==> src/rtl/fetch_unit_pkg.sv <==
`default_nettype none
// ============================================================================
//  Module  : fetch_unit_pkg
//  Brief   : Opcode nibbles and fetch FSM encodings shared by fetch and decode.
//  Revision: 1.0
// ============================================================================
package fetch_unit_pkg;

    localparam logic [3:0] C_OP_NOP = 4'h0;
    localparam logic [3:0] C_OP_INC = 4'h1;
    localparam logic [3:0] C_OP_DEC = 4'h2;
    localparam logic [3:0] C_OP_ADN = 4'h3;
    localparam logic [3:0] C_OP_CLR = 4'hC;
    localparam logic [3:0] C_OP_JMP = 4'hA;
    localparam logic [3:0] C_OP_HLT = 4'hF;

    localparam logic [7:0] C_RESET_PC = 8'h00;

    typedef enum logic [2:0] {
        ST_IDLE      = 3'd0,
        ST_FETCH_OP  = 3'd1,
        ST_FETCH_OPR = 3'd2,
        ST_HOLD      = 3'd3,
        ST_HALTED    = 3'd4
    } fetch_state_t;

    function automatic logic op_is(input logic [7:0] opcode, input logic [3:0] nibble);
        return opcode[7:4] == nibble;
    endfunction

endpackage
`default_nettype wire

==> src/rtl/fetch_unit_pc_counter.sv <==
`default_nettype none
// ============================================================================
//  Module  : pc_counter
//  Brief   : 8-bit program counter with load / increment / hold (mod 256).
//  Revision: 1.0
// ============================================================================
module pc_counter #(
    parameter logic [7:0] RESET_PC = 8'h00
) (
    input  logic       clk,
    input  logic       rst_n,
    input  logic       i_load,
    input  logic       i_inc,
    input  logic [7:0] i_load_val,
    output logic [7:0] o_pc
);

    logic [7:0] r_pc;

    // Load wins over increment so a redirect can preempt an in-flight fetch.
    always_ff @(posedge clk or negedge rst_n) begin
        if (!rst_n) begin
            r_pc <= RESET_PC;
        end else if (i_load) begin
            r_pc <= i_load_val;
        end else if (i_inc) begin
            r_pc <= r_pc + 8'd1;
        end
    end

    assign o_pc = r_pc;

endmodule
`default_nettype wire

==> src/rtl/fetch_unit.sv <==
`default_nettype none
// ============================================================================
//  Module  : fetch_unit
//  Brief   : Instruction fetch stage: PC, ROM strobes, instruction latch, JMP/HLT.
//  Revision: 1.0
// ============================================================================
module fetch_unit
    import fetch_unit_pkg::*;
#(
    parameter logic [7:0] RESET_PC = C_RESET_PC,
    parameter logic [3:0] OP_JMP   = C_OP_JMP,
    parameter logic [3:0] OP_HLT   = C_OP_HLT
) (
    input  logic       clk,
    input  logic       rst_n,
    output logic [7:0] rom_addr,
    output logic       rom_read,
    output logic       rom_ena,
    input  logic [7:0] rom_data,
    output logic       ir_valid,
    input  logic       ir_ready,
    output logic [7:0] ir_opcode,
    output logic [7:0] ir_operand,
    output logic [7:0] ir_pc,
    input  logic       redirect_valid,
    input  logic [7:0] redirect_addr,
    output logic       halted
);

    fetch_state_t r_state;
    logic         r_rom_ena;
    logic         r_ir_valid;
    logic [7:0]   r_ir_opcode;
    logic [7:0]   r_ir_operand;
    logic [7:0]   r_ir_pc;
    logic         r_halted;

    logic [7:0]   w_pc;
    logic         w_pc_load;
    logic         w_pc_inc;
    logic [7:0]   w_pc_load_val;

    // A redirect loads the PC from any state, including IDLE.
    always_comb begin
        w_pc_load     = 1'b0;
        w_pc_inc      = 1'b0;
        w_pc_load_val = redirect_addr;
        if (redirect_valid) begin
            w_pc_load = 1'b1;
        end else begin
            case (r_state)
                ST_FETCH_OP:  w_pc_inc = 1'b1;
                ST_FETCH_OPR: begin
                    w_pc_load     = 1'b1;
                    w_pc_load_val = rom_data;
                end
                default: ;
            endcase
        end
    end

    pc_counter #(
        .RESET_PC (RESET_PC)
    ) u_pc_counter (
        .clk        (clk),
        .rst_n      (rst_n),
        .i_load     (w_pc_load),
        .i_inc      (w_pc_inc),
        .i_load_val (w_pc_load_val),
        .o_pc       (w_pc)
    );

    always_ff @(posedge clk or negedge rst_n) begin
        if (!rst_n) begin
            r_state      <= ST_IDLE;
            r_rom_ena    <= 1'b0;
            r_ir_valid   <= 1'b0;
            r_ir_opcode  <= 8'h00;
            r_ir_operand <= 8'h00;
            r_ir_pc      <= 8'h00;
            r_halted     <= 1'b0;
        end else if (redirect_valid && r_state != ST_IDLE) begin
            r_state    <= ST_FETCH_OP;
            r_rom_ena  <= 1'b1;
            r_ir_valid <= 1'b0;
            r_halted   <= 1'b0;
        end else begin
            case (r_state)
                ST_IDLE: begin
                    r_state   <= ST_FETCH_OP;
                    r_rom_ena <= 1'b1;
                end
                ST_FETCH_OP: begin
                    r_ir_opcode  <= rom_data;
                    r_ir_pc      <= w_pc;
                    r_ir_operand <= 8'h00;
                    if (op_is(rom_data, OP_JMP)) begin
                        r_state <= ST_FETCH_OPR;
                    end else begin
                        r_state    <= ST_HOLD;
                        r_rom_ena  <= 1'b0;
                        r_ir_valid <= 1'b1;
                    end
                end
                ST_FETCH_OPR: begin
                    r_ir_operand <= rom_data;
                    r_state      <= ST_HOLD;
                    r_rom_ena    <= 1'b0;
                    r_ir_valid   <= 1'b1;
                end
                ST_HOLD: begin
                    if (ir_ready) begin
                        r_ir_valid <= 1'b0;
                        if (op_is(r_ir_opcode, OP_HLT)) begin
                            r_state  <= ST_HALTED;
                            r_halted <= 1'b1;
                        end else begin
                            r_state   <= ST_FETCH_OP;
                            r_rom_ena <= 1'b1;
                        end
                    end
                end
                ST_HALTED: ;
                default: begin
                    r_state    <= ST_IDLE;
                    r_rom_ena  <= 1'b0;
                    r_ir_valid <= 1'b0;
                    r_halted   <= 1'b0;
                end
            endcase
        end
    end

    assign rom_addr   = w_pc;
    assign rom_read   = r_rom_ena;
    assign rom_ena    = r_rom_ena;
    // Masking keeps the decoder from accepting a wrong-path instruction.
    assign ir_valid   = r_ir_valid & ~redirect_valid;
    assign ir_opcode  = r_ir_opcode;
    assign ir_operand = r_ir_operand;
    assign ir_pc      = r_ir_pc;
    assign halted     = r_halted;

endmodule
`default_nettype wire

==> config.mk <==
export PLATFORM = ihp-sg13g2
export DESIGN_NAME = fetch_unit
export DESIGN_NICKNAME = d
export VERILOG_FILES = /design/src/rtl/fetch_unit_pkg.sv /design/src/rtl/fetch_unit_pc_counter.sv /design/src/rtl/fetch_unit.sv
export SDC_FILE = /design/constraint.sdc
export NUM_CORES = 1
export LEC_CHECK = 0
export BUFFER_PORTS_ARGS = -buffer_cell sg13g2_buf_1
export CORE_MARGIN = 20
export CORE_UTILIZATION = 40
export DETAILED_ROUTE_END_ITERATION = 8
export GPL_ROUTABILITY_DRIVEN = 0
export PLACE_DENSITY = 0.71
export SETUP_SLACK_MARGIN = 0.2
export SYNTH_ARGS = -nofsm -noshare
export SYNTH_HDL_FRONTEND = slang
export SYNTH_HIERARCHICAL = 1
export SYNTH_SLANG_ARGS = --single-unit
==> constraint.sdc <==
create_clock -name clk -period 2.2 [get_ports clk]
set_clock_uncertainty 0.05 [all_clocks]
set_input_delay 0 -clock clk [delete_from_list [all_inputs] [get_ports clk]]
set_output_delay 0 -clock clk [all_outputs]
set_load 0.05 [all_outputs]
==> metrics.yaml, run 1 <==
grt_antenna_before_repair: 0
start_util_pct: 42.9
finalWirelength_um: 6980
die_w_um: 133
holdCritPathClass: "primary input to flop"
root_buffer: "buf_4"
core.rowCount: 23
io_buffers: 55
vias_per_cell: 6.07
area_delta_synth_final_pct: 19.3
yosys.area.top_type_share_pct: 54.2
finalNetCount: 278
setup_viol: 0
crit_path_start_kind: "flop"
slew_headroom_pct: 81.1
vdd_ir_drop_max_uv: 2510
clkSlewWorstSetupHoldPaths_ps: 40
status: "complete, no violations"
first_pass_iters: 4
drtIter0Drc: 122
drive_gt1_share_pct: 7.75
cts_hold_buf: 9
fill_cells: 453
vias: 1567
ys_warn_count: 4
clockBufferDepth: 2
antennaDiodeCount: 0
synth-seq-area-share_pct: 54.2
final_cell_mix: "buf_1, dfrbpq_1, mux2_1"
ys_ff_latch: 38
fanout_violations: 0
grt_max_degree: 9
mostFrequentLayoutCell: "buf_1"
synth_mux_area_share_pct: 13.0
synthFlopType: "dfrbpq_1"
cts_setup_buffers: 0
finalCritPeriodShare_pct: 69.4
syn_nets: 199
p_per_area_mw_per_mm2: 417
synth_area_sq_mm: 0.00343
cp_max_fo: 8
dpl_cell_area_sq_mm: 0.00381
route.detailed.drc: 0
maxCapViolCount: 0
core_area_sq_mm: 0.00801
drtAntennaViolNets: 0
synthSimpleGateAreaFrac_pct: 16.2
synth_cell_types: 31
grt_overflow: 0
yosys.area.top_type: "dfrbpq_1"
stdcell_area_sq_mm: 0.00410
yosys-top-cells-area: "dfrbpq_1, mux2_1, o21ai_1"
fin_tns_setup_ps: 0
crit_path_end_kind: "flop"
drv_slew: 0
avgSynthCellArea_sq_um: 19.2
max_freq_mhz: 655
netlist_instances: 179
grt_pass1_vias: 1630
ctsResizeCount: 0
die_area_sq_mm: 0.0176
fin_crit_ps: 1530
cts_max_level: 3
ios: 56
r2r_cells: 7
synthXorXnorAreaFrac_pct: 1.69
hpwlAfterDp_um: 5450
cp.arrival_ps: 1580
track_usage_pct: 5.67
cts_tree: "done"
finalHoldViolCount: 0
clkLatencyLatePin_ps: 230
critical_path_class: "flop to flop"
cts.sinks: 38
grt_pass1_wl_um: 10800
synth_compound_area_share_pct: 9.24
hold_depth: 4
p_leak_nw: 267
cts_buffers: 9
die_h_um: 133
rsz0062_at_grt: "no"
holdWs_ps: 16.4
taps: 0
wl_per_cell_um: 27.1
cp.required_ps: 2250
worst_pin_slew_ps: 473
synth_comb_area_leader: "simple AND/OR/NAND/NOR gates"
-- per-stage QoR --
step           cells  utilization [%]  setup slack, ps  power [mW]
3_5_place_dp     238             47.6              677        1.41
6_report         258             51.2              673        1.71
4_1_cts          258             51.2              656        1.72
5_1_grt          258             51.2              503        1.77
3_3_place_gp     238             47.6              744        1.40
2_1_floorplan    179                -              884        1.31
-- kinds of logic (layout without fill, tap and decap cells) --
family / Yosys count / after routing
AND/OR/NAND/NOR: 59 / 59
flip-flops: 38 / 38
buffers and inverters: 22 / 101
multiplexers: 24 / 24
AO/OA/AOI/OAI: 32 / 32
XOR/XNOR: 4 / 4
-- area by class of cell --
type                            count  area [sq um]  area share [%]
Multi-Input combinational cell    119          1380            33.6
Sequential cell                    38          1860            45.4
Timing Repair Buffer               77           640            15.6
Clock buffer                        9           131            3.19
Inverter                           13          76.2            1.86
Clock inverter                      2          10.9           0.266
-- worst paths after layout --
check                                            start                               end  slack, ps
max in group asynchronous                        rst_n              ir_pc[1]$_DFFE_PN0P_       1510
worst max-delay path            r_state[2]$_DFFE_PN0P_  u_pc_counter/o_pc[3]$_DFFE_PN0P_        670
worst max register to register  r_state[2]$_DFFE_PN0P_  u_pc_counter/o_pc[3]$_DFFE_PN0P_        670
worst min-delay path                  redirect_addr[1]  u_pc_counter/o_pc[1]$_DFFE_PN0P_         20
worst min register to register      halted$_DFFE_PN0P_                halted$_DFFE_PN0P_        240
min in group asynchronous                        rst_n            r_state[0]$_DFFE_PN0P_         50
-- cells in the mapped netlist (3+ instances only) --
cell / count
nand3_1: 8
buf_2: 3
inv_1: 12
a21o_1: 3
nor3_1: 3
a22oi_1: 9
nand4_1: 4
nand2b_1: 4
mux2_1: 18
or4_1: 4
nand2_1: 10
mux2_2: 6
xor2_1: 3
a21oi_1: 3
nor2b_1: 6
o21ai_1: 17
dfrbpq_1: 38
nor2_1: 10
-- worst max-delay path, cell delays in order, from the launching register on --
cell and delay, ps:
dfrbpq_1 240, nor2_1 190, nand2_2 240, inv_4 90, buf_1 210, nand4_1 170, xor2_1 130, o21ai_1 80
-- power breakdown --
part	internal [mW]	switching [mW]
clock network	0.152	0.158
logic	0.105	0.225
registers	1.03	0.0413
total	1.29	0.424
-- metal layers --
metal	up-vias	global-route usage [%]	routed length, um
Metal2	719	15.1	3870
Metal1	814	-	-
Metal4	4	0	118
Metal3	30	8.39	2980
Metal5	-	0	11
-- flip-flops by register name, indices dropped and copies added, names as in the netlist --
register and flops:
ir_pc 8, u_pc_counter/o_pc 8, rom_ena 1, r_state 3, ir_operand 8, ir_opcode 8
r_ir_valid 1, halted 1
(Power assumes the default switching activity.)
==> inputs of run 2 (changes only) <==
- ABC_AREA: default -> 1
- clock period: 2.2 -> 1.55 ns (I/O delays scaled with it)
==> run 2 against run 1 <==
Effect of this change:
- flip-flop and latch count stayed put
- clock-buffer cell count is the same
- fmax up 22%
- cell count up 12%
- global-route usage rose by 0.19 points
- critical path type unchanged
==> metrics.yaml, run 2 <==
status: "complete, no violations"
cts_tree: "done"
drtIter0Drc: 106
finalCritPeriodShare_pct: 81.0
finalWirelength_um: 7130
reg2reg_slack_ps: 290
avgSynthCellArea_sq_um: 16.9
route.detailed.drc: 0
area_delta_synth_final_pct: 21.4
setup_viol: 0
critical_path_class: "flop to flop"
hpwlAfterDp_um: 5600
crit_path_start_kind: "flop"
r2r-end: "u_pc_counter/o_pc[1]$_DFFE_PN0P_"
fanout_violations: 0
holdCritPathClass: "primary input to async pin"
antennaDiodeCount: 0
dp.cells: 267
track_usage_pct: 5.86
cp.arrival_ps: 1300
synth_cell_types: 26
fin_crit_ps: 1260
synth_commonest_cells: "dfrbpq_1, inv_1, nand2_1, o21ai_1, mux2_1"
grt_pass1_wl_um: 11100
core.rowCount: 23
syn_nets: 222
maxCapViolCount: 0
holdWs_ps: 7.98
grt_overflow: 0
mostFrequentLayoutCell: "buf_1"
die_h_um: 133
r2r_cells: 8
p_total_mw: 4.17
start_util_pct: 42.7
io_buffers: 55
finalNonFillerCells: 288
cts_buffers: 9
vdd_ir_drop_max_uv: 8100
grt_pass1_vias: 1702
slew_headroom_pct: 89.2
grt_antenna_before_repair: 0
clkLatencyLatePin_ps: 230
r2r_start: "r_state[0]$_DFFE_PN0P_"
ys_ff_latch: 38
synthFlopType: "dfrbpq_1"
final_cell_mix: "buf_1, dfrbpq_1, inv_1"
yosys-top-cells-area: "dfrbpq_1, mux2_1, o21ai_1"
wl_per_cell_um: 24.8
cp.required_ps: 1590
ios: 56
p_leak_nw: 261
die_area_sq_mm: 0.0176
finalNetCount: 308
cp_max_fo: 7
first_pass_iters: 4
grt_max_degree: 9
clockBufferDepth: 2
clkSlewWorstSetupHoldPaths_ps: 40
p_per_area_mw_per_mm2: 1000
vias_per_cell: 5.62
netlist_instances: 202
synth_area_sq_mm: 0.00342
finalHoldViolCount: 0
cts_max_level: 3
synth-seq-area-share_pct: 54.4
crit_path_end_kind: "flop"
max_freq_mhz: 796
die_w_um: 133
drive_gt1_share_pct: 10.1
vias: 1619
yosysMostFrequentCell: "dfrbpq_1"
worst_pin_slew_ps: 270
yosys.area.top_type: "dfrbpq_1"
cts.sinks: 38
drtAntennaViolNets: 0
taps: 0
ys_warn_count: 4
rsz0062_at_grt: "no"
root_buffer: "buf_4"
fin_tns_setup_ps: 0
core_area_sq_mm: 0.00801
yosys.area.top_type_share_pct: 54.4
drv_slew: 0
-- run 2: cell types whose count changed after synthesis, moves of 3 or more --
cell,previous run,this run
buf_2,3,0
inv_1,12,27
mux2_2,6,0
nand2_1,10,27
nand2_2,1,6
nand3_1,8,12
nand4_1,4,1
nor2_1,10,14
nor2_2,0,7
nor2b_1,6,3
o21ai_1,17,23
or4_1,4,0
-- run 2: worst max-delay path, stage by stage, from the launching register on --
cell,delay (ps)
dfrbpq_1,230
inv_1,50
nand3_1,130
nand2_1,160
buf_1,170
nor2_2,90
inv_1,90
nor2_1,50
nor3_1,90
-- run 2: where the power goes --
part           switching (mW)  internal [mW]
sequential              0.190           1.89
clock                   0.222          0.216
combinational            1.14          0.509
total                    1.55           2.62
-- run 2: worst max-delay path by stage --
stage / start / end / slack (ps) / cells after the start
2_1_floorplan: r_state[1]$_DFFE_PN0P_ / u_pc_counter/o_pc[1]$_DFFE_PN0P_ / 430 / 9
4_1_cts: r_state[0]$_DFFE_PN0P_ / u_pc_counter/o_pc[3]$_DFFE_PN0P_ / 240 / 8
6_report: r_state[0]$_DFFE_PN0P_ / u_pc_counter/o_pc[1]$_DFFE_PN0P_ / 290 / 8
3_3_place_gp: r_state[1]$_DFFE_PN0P_ / u_pc_counter/o_pc[5]$_DFFE_PN0P_ / 330 / 7
5_1_grt: r_state[0]$_DFFE_PN0P_ / u_pc_counter/o_pc[1]$_DFFE_PN0P_ / 210 / 8
3_5_place_dp: r_state[1]$_DFFE_PN0P_ / u_pc_counter/o_pc[3]$_DFFE_PN0P_ / 260 / 7
-- run 2: what timing repair did --
| action | CTS | global route |
|---|---|---|
| hold buffers | 9 | 0 |
| setup endpoints to repair | 0 | 5 |
| setup buffers | 0 | 1 |
| endpoints found under the hold margin | 19 | 0 |
| gates resized for setup | 0 | 1 |
-- run 2: layout make-up --
class	count	area (sq um)
fillers	466	3860
flip-flops and latches	38	1860
multi-input cells	129	1320
repair buffers	80	664
inverters	30	172
clock buffers	9	131
clock inverters	2	10.9
-- run 2: cell families after synthesis --
logic type | after synthesis | share of synthesized area [%]
AOI/OAI and AO/OA | 32 | 8.95
and+or+nand+nor | 78 | 19.7
muxes | 16 | 8.48
buffers and inverters | 35 | 7.21
xor gates and xnor gates | 3 | 1.27
DFF | 38 | 54.4
-- run 2: metal layers --
metal / vias up / track usage [%] / wire (um)
Metal1: 861 / - / -
Metal2: 732 / 14.9 / 3810
Metal3: 26 / 9.21 / 3220
Metal4: 0 / 0 / 102
Metal5: - / 0 / 0
-- run 2: through the flow --
stage	utilization (%)	cell area, sq um	setup WS (ps)
3_5_place_dp	48.1	3860	259
6_report	51.9	4150	294
5_1_grt	51.9	4150	210
2_1_floorplan	-	3420	428
3_3_place_gp	48.1	3860	327
4_1_cts	51.7	4150	243
==> inputs of run 3 (changes only) <==
- ABC_AREA: 1 -> 0
- clock period: 1.55 -> 1.25 ns (I/O delays scaled with it)
==> run 3 against run 2 <==
Effect of this change:
- utilization increased by 3.6 points
- sequential power decreased by 9.6%
- largest cell class unchanged
- clock-buffer cell count increased by 5
==> metrics.yaml, run 3 (synthesis gave the netlist of run 1 again) <==
status: "complete, no violations"
ios: 56
cp.required_ps: 1300
p_leak_nw: 248
clkSlewWorstSetupHoldPaths_ps: 40
p_per_area_mw_per_mm2: 695
drtIter0Drc: 100
grt_pass1_vias: 1721
final_cell_mix: "buf_1, dfrbpq_1, mux2_1"
hpwlAfterDp_um: 5290
core.rowCount: 23
start_util_pct: 42.9
stdcell_area_sq_mm: 0.00444
rsz0062_at_grt: "yes"
slew_headroom_pct: 90.2
p_total_mw: 3.09
clockBufferDepth: 2
grt_antenna_before_repair: 0
clkLatencyLatePin_ps: 220
grt_max_degree: 9
cts_tree: "done"
r2r-end: "u_pc_counter/o_pc[4]$_DFFE_PN0P_"
place_ws_ps: 69.6
drive_gt1_share_pct: 15.4
first_pass_iters: 4
die_area_sq_mm: 0.0176
hold_end: "u_pc_counter/o_pc[3]$_DFFE_PN0P_"
cts.sinks: 38
vias_per_cell: 5.49
crit_path_end_kind: "flop"
vias: 1571
finalHoldViolCount: 0
core_area_sq_mm: 0.00801
hp-start: "redirect_addr[3]"
drv_slew: 0
cp_max_fo: 8
mostFrequentLayoutCell: "buf_1"
finalCritPeriodShare_pct: 84.6
wl_per_cell_um: 24.6
hold_depth: 4
die_w_um: 133
grt_overflow: 0
fin_crit_ps: 1060
max_freq_mhz: 945
cts_max_level: 3
die_h_um: 133
fanout_violations: 0
antennaDiodeCount: 0
dpl_cell_area_sq_mm: 0.00391
r2r_cells: 7
io_buffers: 55
finalNetCount: 301
drtAntennaViolNets: 0
finalWirelength_um: 7040
track_usage_pct: 5.73
maxCapViolCount: 0
cp.arrival_ps: 1110
reg2reg_slack_ps: 190
area_delta_synth_final_pct: 29.3
vdd_ir_drop_max_uv: 9140
route.detailed.drc: 0
setup_viol: 0
holdCritPathClass: "primary input to flop"
cts_buffers: 9
taps: 0
r2r_start: "r_state[0]$_DFFE_PN0P_"
grt_pass1_wl_um: 10900
critical_path_class: "flop to flop"
worst_pin_slew_ps: 245
setup_ws_ps: 192
root_buffer: "buf_4"
crit_path_start_kind: "flop"
run 3: changes by cell type in the layout (fill, tap and decap cells not counted), moves of 4 or more:
cell and change:
buf_1 +11, buf_2 +6, inv_1 -15, mux2_2 +6, nand2_1 -23, nand3_1 -4, nor2_1 -5, nor2_2 -6
o21ai_1 -6, or4_1 +4
run 3: area by class of cell:
| class | instances | area [sq um] |
|---|---|---|
| inverters | 13 | 76.2 |
| flip-flops and latches | 38 | 1870 |
| clock inverters | 2 | 10.9 |
| clock buffers | 14 | 167 |
| multi-input cells | 119 | 1410 |
| repair buffers | 100 | 911 |
| fillers | 450 | 3570 |
run 3: repair_timing:
item | CTS | global route
resized for setup | 11 | 6
setup endpoints to repair | 13 | 21
setup buffers | 12 | 2
pin swaps | 5 | 4
hold buffers | 12 | 0
endpoints found under the hold margin | 20 | 0
run 3: per-layer routing:
metal	global-route usage (%)	routed length, um	vias up
Metal1	-	-	868
Metal5	0	0	-
Metal2	14.4	3780	693
Metal4	0	91	0
Metal3	9.19	3170	10
run 3: worst max-delay path: stages (launching register included):
cell and delay (ps):
dfrbpq_2 200, nor2b_2 120, nand2_2 80, inv_4 40, nand3_1 100, buf_2 140
or4_1 170, nand3_1 50
run 3: metrics by stage:
stage,cells,hold WS [ps],util (%),TNS (ps)
global route,286,5.53,55.4,0
global placement,244,168,48.8,0
CTS,284,4.65,55.0,0
detailed placement,244,171,48.8,0
finish,286,13.9,55.4,0
floorplan,179,47.0,-,-19.3
run 3: worst max path at each step:
| stage | start | endpoint | slack (ps) | cells after the start |
|---|---|---|---|---|
| 5_1_grt | r_state[0]$_DFFE_PN0P_ | u_pc_counter/o_pc[5]$_DFFE_PN0P_ | 120 | 7 |
| 3_5_place_dp | r_state[0]$_DFFE_PN0P_ | u_pc_counter/o_pc[6]$_DFFE_PN0P_ | 70 | 7 |
| 4_1_cts | r_state[2]$_DFFE_PN0P_ | u_pc_counter/o_pc[3]$_DFFE_PN0P_ | 200 | 6 |
| 3_3_place_gp | r_state[1]$_DFFE_PN0P_ | u_pc_counter/o_pc[1]$_DFFE_PN0P_ | 100 | 6 |
| 6_report | r_state[0]$_DFFE_PN0P_ | u_pc_counter/o_pc[4]$_DFFE_PN0P_ | 190 | 7 |
| 2_1_floorplan | r_state[0]$_DFFE_PN0P_ | u_pc_counter/o_pc[6]$_DFFE_PN0P_ | -20 | 9 |
run 3: where the power goes:
| part | switching (mW) | internal (mW) |
|---|---|---|
| logic | 0.401 | 0.211 |
| registers | 0.0705 | 1.81 |
| clock network | 0.277 | 0.313 |
| total | 0.749 | 2.34 |
